--- src/rtl/pipe_pkg.sv ---
// Shared types and constants for the two-entry pipeline stage register.
// The state encoding doubles as the occupancy count.
package pipe_pkg;

   localparam int PIPE_DEPTH = 2;
   localparam int OCC_W      = $clog2(PIPE_DEPTH + 1);

   typedef enum logic [1:0] {
      EMPTY = 2'd0,
      ONE   = 2'd1,
      FULL  = 2'd2
   } pipe_state_t;

   function automatic logic [OCC_W-1:0] occ_of(input pipe_state_t s);
      logic [OCC_W-1:0] n;
      n = '0;
      case (s)
         EMPTY:   n = OCC_W'(0);
         ONE:     n = OCC_W'(1);
         FULL:    n = OCC_W'(2);
         default: n = '0;
      endcase
      return n;
   endfunction

endpackage

--- src/rtl/reg_en.sv ---
// WIDTH-wide register with load enable and asynchronous active-low clear.
module reg_en #(
   parameter int WIDTH = 64
) (
   input  logic             clk,
   input  logic             reset,
   input  logic             en,
   input  logic [WIDTH-1:0] d,
   output logic [WIDTH-1:0] q
);

   always_ff @(posedge clk or negedge reset) begin
      if (!reset)  q <= '0;
      else if (en) q <= d;
   end

endmodule

--- src/rtl/pipe_stage_reg.sv ---
// Two-entry skid pipeline stage: main drives out_data, skid absorbs one beat
// under backpressure so in_ready can be a pure function of registered state.
module pipe_stage_reg
   import pipe_pkg::*;
#(
   parameter int WIDTH    = 64,
   parameter bit FLUSH_EN = 1'b1
) (
   input  logic             clk,
   input  logic             reset,
   input  logic             in_valid,
   output logic             in_ready,
   input  logic [WIDTH-1:0] in_data,
   output logic             out_valid,
   input  logic             out_ready,
   output logic [WIDTH-1:0] out_data,
   input  logic             flush,
   output logic [1:0]       occupancy
);

   pipe_state_t      state, state_nxt;
   logic             accept, emit, kill;
   logic             main_en, skid_en, main_from_skid;
   logic [WIDTH-1:0] main_d, skid_q;

   // Status outputs come straight off the state register.
   assign in_ready  = (state != FULL);
   assign out_valid = (state != EMPTY);
   assign occupancy = 2'(occ_of(state));

   assign accept = in_valid && in_ready;
   assign emit   = out_valid && out_ready;
   assign kill   = FLUSH_EN && flush;

   always_ff @(posedge clk or negedge reset) begin
      if (!reset) state <= EMPTY;
      else        state <= state_nxt;
   end

   always_comb begin
      state_nxt = state;
      if (kill) begin
         state_nxt = EMPTY;
      end else begin
         case (state)
            EMPTY: if (accept) state_nxt = ONE;
            ONE: begin
               if (accept && !emit)      state_nxt = FULL;
               else if (!accept && emit) state_nxt = EMPTY;
            end
            FULL:    if (emit) state_nxt = ONE;
            default: state_nxt = EMPTY;
         endcase
      end
   end

   // Flush suppresses every load so squashed beats never touch the datapath.
   always_comb begin
      main_en        = 1'b0;
      skid_en        = 1'b0;
      main_from_skid = 1'b0;
      if (!kill) begin
         case (state)
            EMPTY: main_en = accept;
            ONE: begin
               if (accept && emit) main_en = 1'b1;
               else if (accept)    skid_en = 1'b1;
            end
            FULL: begin
               main_en        = emit;
               main_from_skid = emit;
            end
            default: ;
         endcase
      end
   end

   assign main_d = main_from_skid ? skid_q : in_data;

   reg_en #(.WIDTH(WIDTH)) u_main (
      .clk   (clk),
      .reset (reset),
      .en    (main_en),
      .d     (main_d),
      .q     (out_data)
   );

   reg_en #(.WIDTH(WIDTH)) u_skid (
      .clk   (clk),
      .reset (reset),
      .en    (skid_en),
      .d     (in_data),
      .q     (skid_q)
   );

endmodule

--- config.mk ---
export PLATFORM = asap7
export DESIGN_NAME = pipe_stage_reg
export DESIGN_NICKNAME = d
export VERILOG_FILES = /design/src/rtl/pipe_pkg.sv /design/src/rtl/reg_en.sv /design/src/rtl/pipe_stage_reg.sv
export SDC_FILE = /design/constraint.sdc
export NUM_CORES = 1
export LEC_CHECK = 0
export ABC_AREA = 1
export BUFFER_PORTS_ARGS = -buffer_cell BUFx3_ASAP7_75t_R
export CORE_MARGIN = 3
export CORE_UTILIZATION = 50
export CORNER = TC
export DETAILED_ROUTE_END_ITERATION = 8
export GPL_TIMING_DRIVEN = 0
export PLACE_DENSITY = 0.73
export SLEW_MARGIN = 10
export SYNTH_ARGS = -nofsm -noshare
export SYNTH_HDL_FRONTEND = slang
export SYNTH_HIERARCHICAL = 1
export SYNTH_MINIMUM_KEEP_SIZE = 0
export SYNTH_SLANG_ARGS = --single-unit
--- constraint.sdc ---
# times in ps, capacitances in fF
create_clock -name clk -period 593 [get_ports clk]
set_input_delay 88.95 -clock clk [delete_from_list [all_inputs] [get_ports clk]]
set_output_delay 88.95 -clock clk [all_outputs]
set_load 2 [all_outputs]
==> results of run 1 <==
final timing paths:
kind / from / to / slack, ps / depth (start not counted)
setup reg to reg: state[1] / u_main/q[34] / 284 / 6
setup / recovery: state[1] / occupancy[0] / 261 / 3
max in group asynchronous: reset / u_skid/q[36] / 429 / 3
hold / removal: in_data[59] / u_skid/q[59] / 21 / 3
hold reg to reg: u_skid/q[58] / u_skid/q[58] / 56 / 1
min in group asynchronous: reset / u_main/q[15] / 26 / 1
state kept, by name, summed over array words and instances (netlist names):
signal and count:
u_skid/q 64, state 2, u_main/q 64
power by group through the flow:
stage	Sequential [mW]	Combinational, mW	Clock [mW]
2_1_floorplan	0.406	0.165	0
3_3_place_gp	0.412	0.241	0
3_5_place_dp	0.413	0.246	0
4_1_cts	0.408	0.247	0.260
5_1_grt	0.413	0.259	0.269
6_report	0.408	0.242	0.257
per-layer routing:
layer  GRT usage [%]  up-vias  share of wire [%]
M3             12.33      327                 45
M5             3.042        2                6.8
M1                 -     2779                  -
M2             14.26     3959                 37
M4             3.687      102                 11
M7                 0        -                  0
M6                 0        0                  0
logic make-up after synthesis:
| kind of cell | count (synthesis) | share of synthesized area (%) |
|---|---|---|
| fa+ha+maj | 1 | 0.1234 |
| flops | 130 | 46.36 |
| compound gates | 198 | 20.90 |
| simple gates | 206 | 19.23 |
| other cells | 3 | 0.1234 |
| buf+inv | 192 | 13.26 |
synthesized netlist by cell type, drive strengths merged:
| cell type | count | area (um^2) |
|---|---|---|
| INV | 135 | 5.963 |
| NAND2 | 134 | 13.12 |
| OAI21 | 131 | 15.28 |
| DFFASRHQN | 130 | 49.28 |
| OA21 | 64 | 6.532 |
| OR4 | 64 | 6.532 |
| BUF | 57 | 8.136 |
| NOR2 | 4 | 0.4082 |
| TIEHI | 3 | 0.1312 |
| AND3 | 2 | 0.1750 |
| AOI211 | 1 | 0.1750 |
| AOI21 | 1 | 0.1166 |
| MAJ | 1 | 0.1312 |
| OA211 | 1 | 0.1166 |
| OR3 | 1 | 0.08748 |
| OR5 | 1 | 0.1166 |
layout by cell type, fill, tap and decap left out, types with 2 or more instances in the layout:
cell type,synthesis,final
AND3x1,2,2
BUFx3,5,140
INVx3,0,4
INVx1,133,133
TIEHIx1,3,130
NOR2x1,3,3
BUFx10,0,18
DFFASRHQNx1,130,130
BUFx6f,10,10
NAND2x2,24,24
BUFx4f,12,12
OA21x2,64,64
BUFx2,16,21
INVx5,0,2
OR4x1,64,64
NAND2x1,110,110
INVx4,1,2
OAI21x1,131,131
BUFx4,0,2
BUFx12f,14,14
critical path, stage by stage (launching register included):
cell	delay [ps]
DFFASRHQNx1	82
INVx2	34
NOR2x1	20
BUFx3	23
per-stage QoR:
step	setup WS, ps	instance area [um^2]	utilization, %	cells	hold slack, ps
global placement	284.5	126.8	61.02	1099	55.83
CTS	256.2	132.5	63.75	1133	19.64
global route	246.6	132.5	63.75	1133	15.94
finish	260.6	132.5	63.75	1133	21.36
floorplan	309.2	111.9	-	857	54.64
detailed placement	285.2	127.6	61.39	1101	56.29
final cells by class:
cell class,count,area [um^2],share of cell area [%]
plain buffers,57,8.136,6.139
clock buffers,25,4.316,3.257
clock inverters,7,0.5832,0.4401
inverters,135,5.963,4.500
multi-input cells,405,42.79,32.29
flip-flops and latches,130,49.28,37.19
well taps,106,3.091,2.332
tie cells,130,5.686,4.291
repair buffers,138,12.67,9.561
==> results.yml, run 1 <==
layout:
  fillerInstances: 1171
  area_delta_synth_final_pct: 24.66
  drive_above_1_share_pct: 31.16
  insertedDiodeCount: 0
  nNetsFinal: 1083
hold_path:
  hp-class: "input port to flip-flop"
global_route:
  grt_pass1_wl_um: 3702
  grt.overflow.total: 0
  grt_max_degree: 50
  grt_usage_pct: 6.753
  grt_pass1_vias: 6805
clock_tree:
  cts_setup_buffers: 0
  clkSinkCount: 130
  cts-root-buf: "BUFx4"
  clockBufferDepth: 2
  holdBufCountCts: 0
  htree_levels: 4
  cts.clk_slew.worst_paths_ps: 17
  clk_latency_ps: 84
  cts_tree: "built"
  cts_resized: 0
  cts-buffers-inserted: 17
routing:
  avgRoutedWirePerCell_um: 2.076
  wl_m3_um: 1068
  vias: 7169
  drtIter0Drc: 123
  viasPerCell: 6.327
  drt-m2-wl_um: 872
  m4_length_um: 251
  wl_um: 2352
  route.detailed.drc: 0
  antenna_left: 0
  firstDrtPassIters: 3
synth:
  syn_area_um2: 106.3
  ys_types: 24
  yosys_warnings: 34
  avgSynthCellArea_um2: 0.1456
  ys_ff_latch: 130
  synth_seq_area_share_pct: 46.36
  syn_inst: 730
floorplanning:
  die-area_um2: 423.5
  rows: 53
  core-area_um2: 207.9
  start_util_pct: 51.14
  die_w_um: 20.58
  die_height_um: 20.58
  pin_count: 137
power_and_ir_drop:
  p_per_area_nw_per_um2: 6846
  pwr-share-clk_pct: 28.3
  power.internal_mw: 0.6119
  p_switching_mw: 0.2952
  pwr-share-seq_pct: 44.9
  total_power_mw: 0.9072
  ir_worst_vdd_mv: 1.837
  p_leak_nw: 102.1
  p_sw_share_pct: 32.54
  power.share.combinational_pct: 26.7
timing:
  worst_clock_skew_ps: 5.204
  setup_tns_ps: 0
  slew_headroom_pct: 59.78
  min_period_ps: 332.4
  tightest_slew_ps: 128.7
  rsz0062_at_grt: "no"
  timing.final.crit_share_pct: 56.06
  fmax_ghz: 3.008
  report.final.slew_viol_count: 0
  hold_viol: 0
  setup_viol_count_final: 0
outcome:
  run_status: "finished clean"
setup_path:
  start_kind: "flip-flop"
  crit_type: "flip-flop to output port"
  cp.required_ps: 504
  arrival_ps: 243
  path_max_fanout: 8
  cp-end-kind: "output port"
flow_run:
  cap_violations: 0
placement:
  io_buffer_count: 136
  place_hpwl_um: 1808
  gp_congestion: 0.5503
(Power assumes the default switching activity.)
==> inputs of run 2 (changes only) <==
clock period = 338 ps   (was 593 ps; I/O delays follow)
==> results.yml, run 2 (same netlist as run 1, synthesis figures left out) <==
timing:
  timing.final.crit_share_pct: 91.44
  slew_headroom_pct: 58.33
  fin_ws_ps: 28.93
  rsz0062_at_grt: "no"
  setup_tns_ps: 0
  report.final.slew_viol_count: 0
  tightest_slew_ps: 133.3
  setup_viol_count_final: 0
  fmax_ghz: 3.236
  min_period_ps: 309.1
  hold_viol: 0
  worst_clock_skew_ps: 5.196
  whs_ps: 2.631
setup_path:
  worst-path-buf-inv: 3
  start_kind: "flip-flop"
  path_max_fanout: 10
  cpLargestDelayFamily: "buffers and inverters"
  arrival_ps: 369
  crit_slowest_cell: "DFFASRHQNx1"
  critical_path.cell_chain: "BUFx2, MAJx2, OA211x2, BUFx12f, BUFx4f, OAI21x1"
  cp.required_ps: 398
  cp-end-kind: "flip-flop"
  crit_type: "flip-flop to flip-flop"
  critPathMaxStageDelay_ps: 82
routing:
  antenna_left: 0
  drtIter0Drc: 128
  drt-m2-wl_um: 878
  wl_um: 2421
  viasPerCell: 6.195
  m4_length_um: 262
  route.detailed.drc: 0
  wl_m3_um: 1157
  vias: 7638
  avgRoutedWirePerCell_um: 1.964
  firstDrtPassIters: 3
power_and_ir_drop:
  p_switching_mw: 0.5251
  total_power_mw: 1.613
  p_per_area_nw_per_um2: 11540
  pwr-share-clk_pct: 28.0
  ir_worst_vdd_mv: 3.354
  pwr-share-seq_pct: 44.3
  p_sw_share_pct: 32.55
  p_leak_nw: 108.9
  power.internal_mw: 1.088
  power.share.combinational_pct: 27.7
layout:
  area_delta_synth_final_pct: 31.52
  final_cell_mix: "BUFx3 (140), INVx1 (133), OAI21x1 (131)"
  post-route-util_pct: 67.26
  drive_above_1_share_pct: 37.27
  insertedDiodeCount: 0
  mostFrequentLayoutCell: "BUFx3"
  nNetsFinal: 1183
  fin_cells: 1233
  regArea_um2: 49.28
  multi_input_area_um2: 42.79
  final_cell_area_um2: 139.8
  fillerInstances: 1119
  reg.largest.list: "u_main/q x64, u_skid/q x64, state x2"
floorplanning:
  rows: 53
  start_util_pct: 51.14
  die-area_um2: 423.5
  die_w_um: 20.58
  die_height_um: 20.58
  pin_count: 137
  core-area_um2: 207.9
global_route:
  grt_pass1_wl_um: 3810
  grt_usage_pct: 6.883
  grt_max_degree: 50
  grt_pass1_vias: 7141
  grt.overflow.total: 0
placement:
  dp_slack_ps: 30.22
  place_area_um2: 127.6
  gp_congestion: 0.5503
  io_buffer_count: 136
  place_hpwl_um: 1808
  place_inst: 1101
clock_tree:
  cts.clk_slew.worst_paths_ps: 15
  clockBufferDepth: 2
  clkSinkCount: 130
  cts_tree: "built"
  cts-root-buf: "BUFx4"
  htree_levels: 4
  cts-buffers-inserted: 17
  clk_latency_ps: 84
  cts_resized: 0
outcome:
  run_status: "finished clean"
flow_run:
  cap_violations: 0
hold_path:
  hp-class: "input port to asynchronous set/reset pin"
## run 2: worst paths after layout
path	startpoint	end	slack [ps]	cells after the start
max	state[1]	u_main/q[34]	29	6
min	reset	u_main/q[15]	3	2
min reg2reg	u_skid/q[12]	u_skid/q[12]	56	1
max in group asynchronous	reset	u_skid/q[36]	197	4
min in group clk	in_data[2]	u_skid/q[2]	4	4
max reg2reg	state[1]	u_main/q[34]	29	6
## run 2: timing repair
item | CTS | global route
setup buffers | 0 | 0
setup endpoints to repair | 0 | 0
hold endpoints to repair | 113 | 26
hold buffers | 74 | 26
## run 2: worst register-to-register path, delay by kind of cell (launching register included)
family | cells | stage delay (ps)
compound gates | 2 | 60
fa+ha+maj | 1 | 34
buf+inv | 3 | 111
flops | 1 | 82
## run 2: power by group through the flow
stage / clock, mW / combinational [mW] / sequential (mW)
6_report: 0.452 / 0.446 / 0.715
5_1_grt: 0.471 / 0.477 / 0.725
4_1_cts: 0.457 / 0.449 / 0.716
3_5_place_dp: 0 / 0.432 / 0.725
3_3_place_gp: 0 / 0.424 / 0.723
2_1_floorplan: 0 / 0.289 / 0.712
## run 2: area by class of cell
class	instances	share of cell area [%]
Buffer	57	5.819
Clock buffer	25	3.087
Clock inverter	7	0.4171
Inverter	135	4.265
Multi-Input combinational cell	405	30.61
Sequential cell	130	35.25
Tap cell	106	2.211
Tie cell	130	4.067
Timing Repair Buffer	238	14.28
## run 2: metal layers
layer | track usage (%) | vias to the layer above
M1 | - | 2979
M2 | 14.48 | 4217
M3 | 13.26 | 342
M4 | 3.597 | 98
M5 | 2.404 | 2
M6 | 0 | 0
M7 | 0 | -
==> inputs of run 3 (changes only) <==
CORE_ASPECT_RATIO = 0.9   (was unset)
CORE_UTILIZATION = 58   (was 50)
PLACE_DENSITY = 0.83   (was 0.73)
REMOVE_ABC_BUFFERS = 1   (was unset)
==> results.yml, run 3 (same netlist as run 1, synthesis figures left out) <==
outcome:
  run_status: "finished clean"
layout:
  mostFrequentLayoutCell: "BUFx3"
  nNetsFinal: 1158
  drive_above_1_share_pct: 36.15
  post-route-util_pct: 78.59
  insertedDiodeCount: 0
  fin_cells: 1193
  reg.largest.list: "u_main/q x64, u_skid/q x64, state x2"
  final_cell_mix: "BUFx3 (139), INVx1 (131), OAI21x1 (131)"
  final_cell_area_um2: 138.6
  area_delta_synth_final_pct: 30.41
clock_tree:
  clkSinkCount: 130
  clockBufferDepth: 2
  cts-root-buf: "BUFx4"
  cts_tree: "built"
  cts.clk_slew.worst_paths_ps: 14
  clk_latency_ps: 83
  cts-buffers-inserted: 17
  htree_levels: 4
placement:
  io_buffer_count: 136
  dp_slack_ps: -42.99
  place_hpwl_um: 1771
  gp_congestion: 0.5269
  place_inst: 1057
  place_area_um2: 125.4
setup_path:
  crit_top_cell: "BUFx16f"
  crit_type: "flip-flop to flip-flop"
  arrival_ps: 406
  rr_worst_depth: 8
  start_kind: "flip-flop"
  cp-startpoint: "state[1]"
  cp.required_ps: 412
  rr_endpoint: "u_main/q[49]"
  critPathMaxStageDelay_ps: 70
  crit_slowest_cell: "DFFASRHQNx1"
  cp-end-kind: "flip-flop"
  reg2reg_from: "state[1]"
  critical_path.cell_chain: "BUFx6f, MAJx2, OA211x2, BUFx16f, BUFx16f, BUFx16f, NAND2x1, OAI21x1"
  path_max_fanout: 21
  reg2reg_slack_ps: 7
timing:
  fmax_ghz: 3.019
  timing.final.crit_share_pct: 97.99
  setup_tns_ps: 0
  slew_headroom_pct: 65.55
  fin_ws_ps: 6.784
  min_period_ps: 331.2
  whs_ps: 3.455
  report.final.slew_viol_count: 0
  hold_viol: 0
  setup_viol_count_final: 0
  worst_clock_skew_ps: 5.083
  rsz0062_at_grt: "yes"
  tightest_slew_ps: 110.2
routing:
  firstDrtPassIters: 3
  antenna_left: 0
  vias: 8022
  drtIter0Drc: 216
  wl_um: 2585
  wl_m3_um: 1193
  viasPerCell: 6.724
  avgRoutedWirePerCell_um: 2.167
  route.detailed.drc: 0
  drt-m2-wl_um: 880
  m4_length_um: 366
hold_path:
  min_to: "u_skid/q[40]"
  hp-start: "in_data[40]"
  holdPathStages: 4
  hp-class: "input port to flip-flop"
floorplanning:
  die_height_um: 18.84
  pin_count: 137
  core-area_um2: 176.4
  rows: 46
  start_util_pct: 60.27
  die-area_um2: 381.9
  die_w_um: 20.27
global_route:
  grt_pass1_vias: 7025
  grt_pass1_wl_um: 3840
  grt_usage_pct: 7.738
  grt.overflow.total: 0
  grt_max_degree: 52
power_and_ir_drop:
  p_per_area_nw_per_um2: 11980
  p_leak_nw: 108.2
  ir_worst_vdd_mv: 4.808
  total_power_mw: 1.660
flow_run:
  cap_violations: 0
## run 3: final cells by class
type	instances	area, um^2
Tie cell	130	5.686
Timing Repair Buffer	269	26.73
Timing Repair inverter	1	0.05832
Multi-Input combinational cell	405	42.82
Inverter	135	6.036
Clock inverter	6	0.4811
Clock buffer	25	4.855
Sequential cell	130	49.28
Fill cell	757	37.76
Tap cell	92	2.683
## run 3: worst max-delay path by stage
stage | cells past startpoint | to
CTS | 7 | u_skid/q[28]
finish | 8 | u_main/q[49]
global route | 8 | u_main/q[32]
floorplan | 5 | u_skid/q[62]
global placement | 5 | u_skid/q[62]
detailed placement | 7 | u_skid/q[52]
## run 3: what timing repair did
action                                  4_1_cts  5_1_grt
hold endpoints to repair                     93       34
endpoints found under the setup margin       54       42
cloned                                        0        1
hold buffers                                 69       29
setup buffers                                 4        2
resized for setup                             0        4
## run 3: where the power goes
part / total, mW / internal, mW / leakage (nW) / switching [mW]
clock network: 0.486 / 0.299 / 7.68 / 0.186
logic: 0.456 / 0.221 / 78.0 / 0.235
registers: 0.719 / 0.605 / 22.5 / 0.113
## run 3: per-layer routing
layer | vias up | part of all wire, % | track usage [%]
M1 | 2928 | - | -
M4 | 98 | 14 | 4.307
M7 | - | 0 | 0
M5 | 2 | 5.5 | 2.677
M3 | 607 | 46 | 14.48
M6 | 0 | 0 | 0
M2 | 4387 | 34 | 16.57
## run 3: critical path, delay by kind of cell, from the launching register on
family / cells / cell delay, ps
AND/OR/NAND/NOR: 1 / 20
AO/OA/AOI/OAI: 2 / 62
flip-flops: 1 / 70
adder cells (fa/ha/maj): 1 / 27
buffers and inverters: 4 / 124
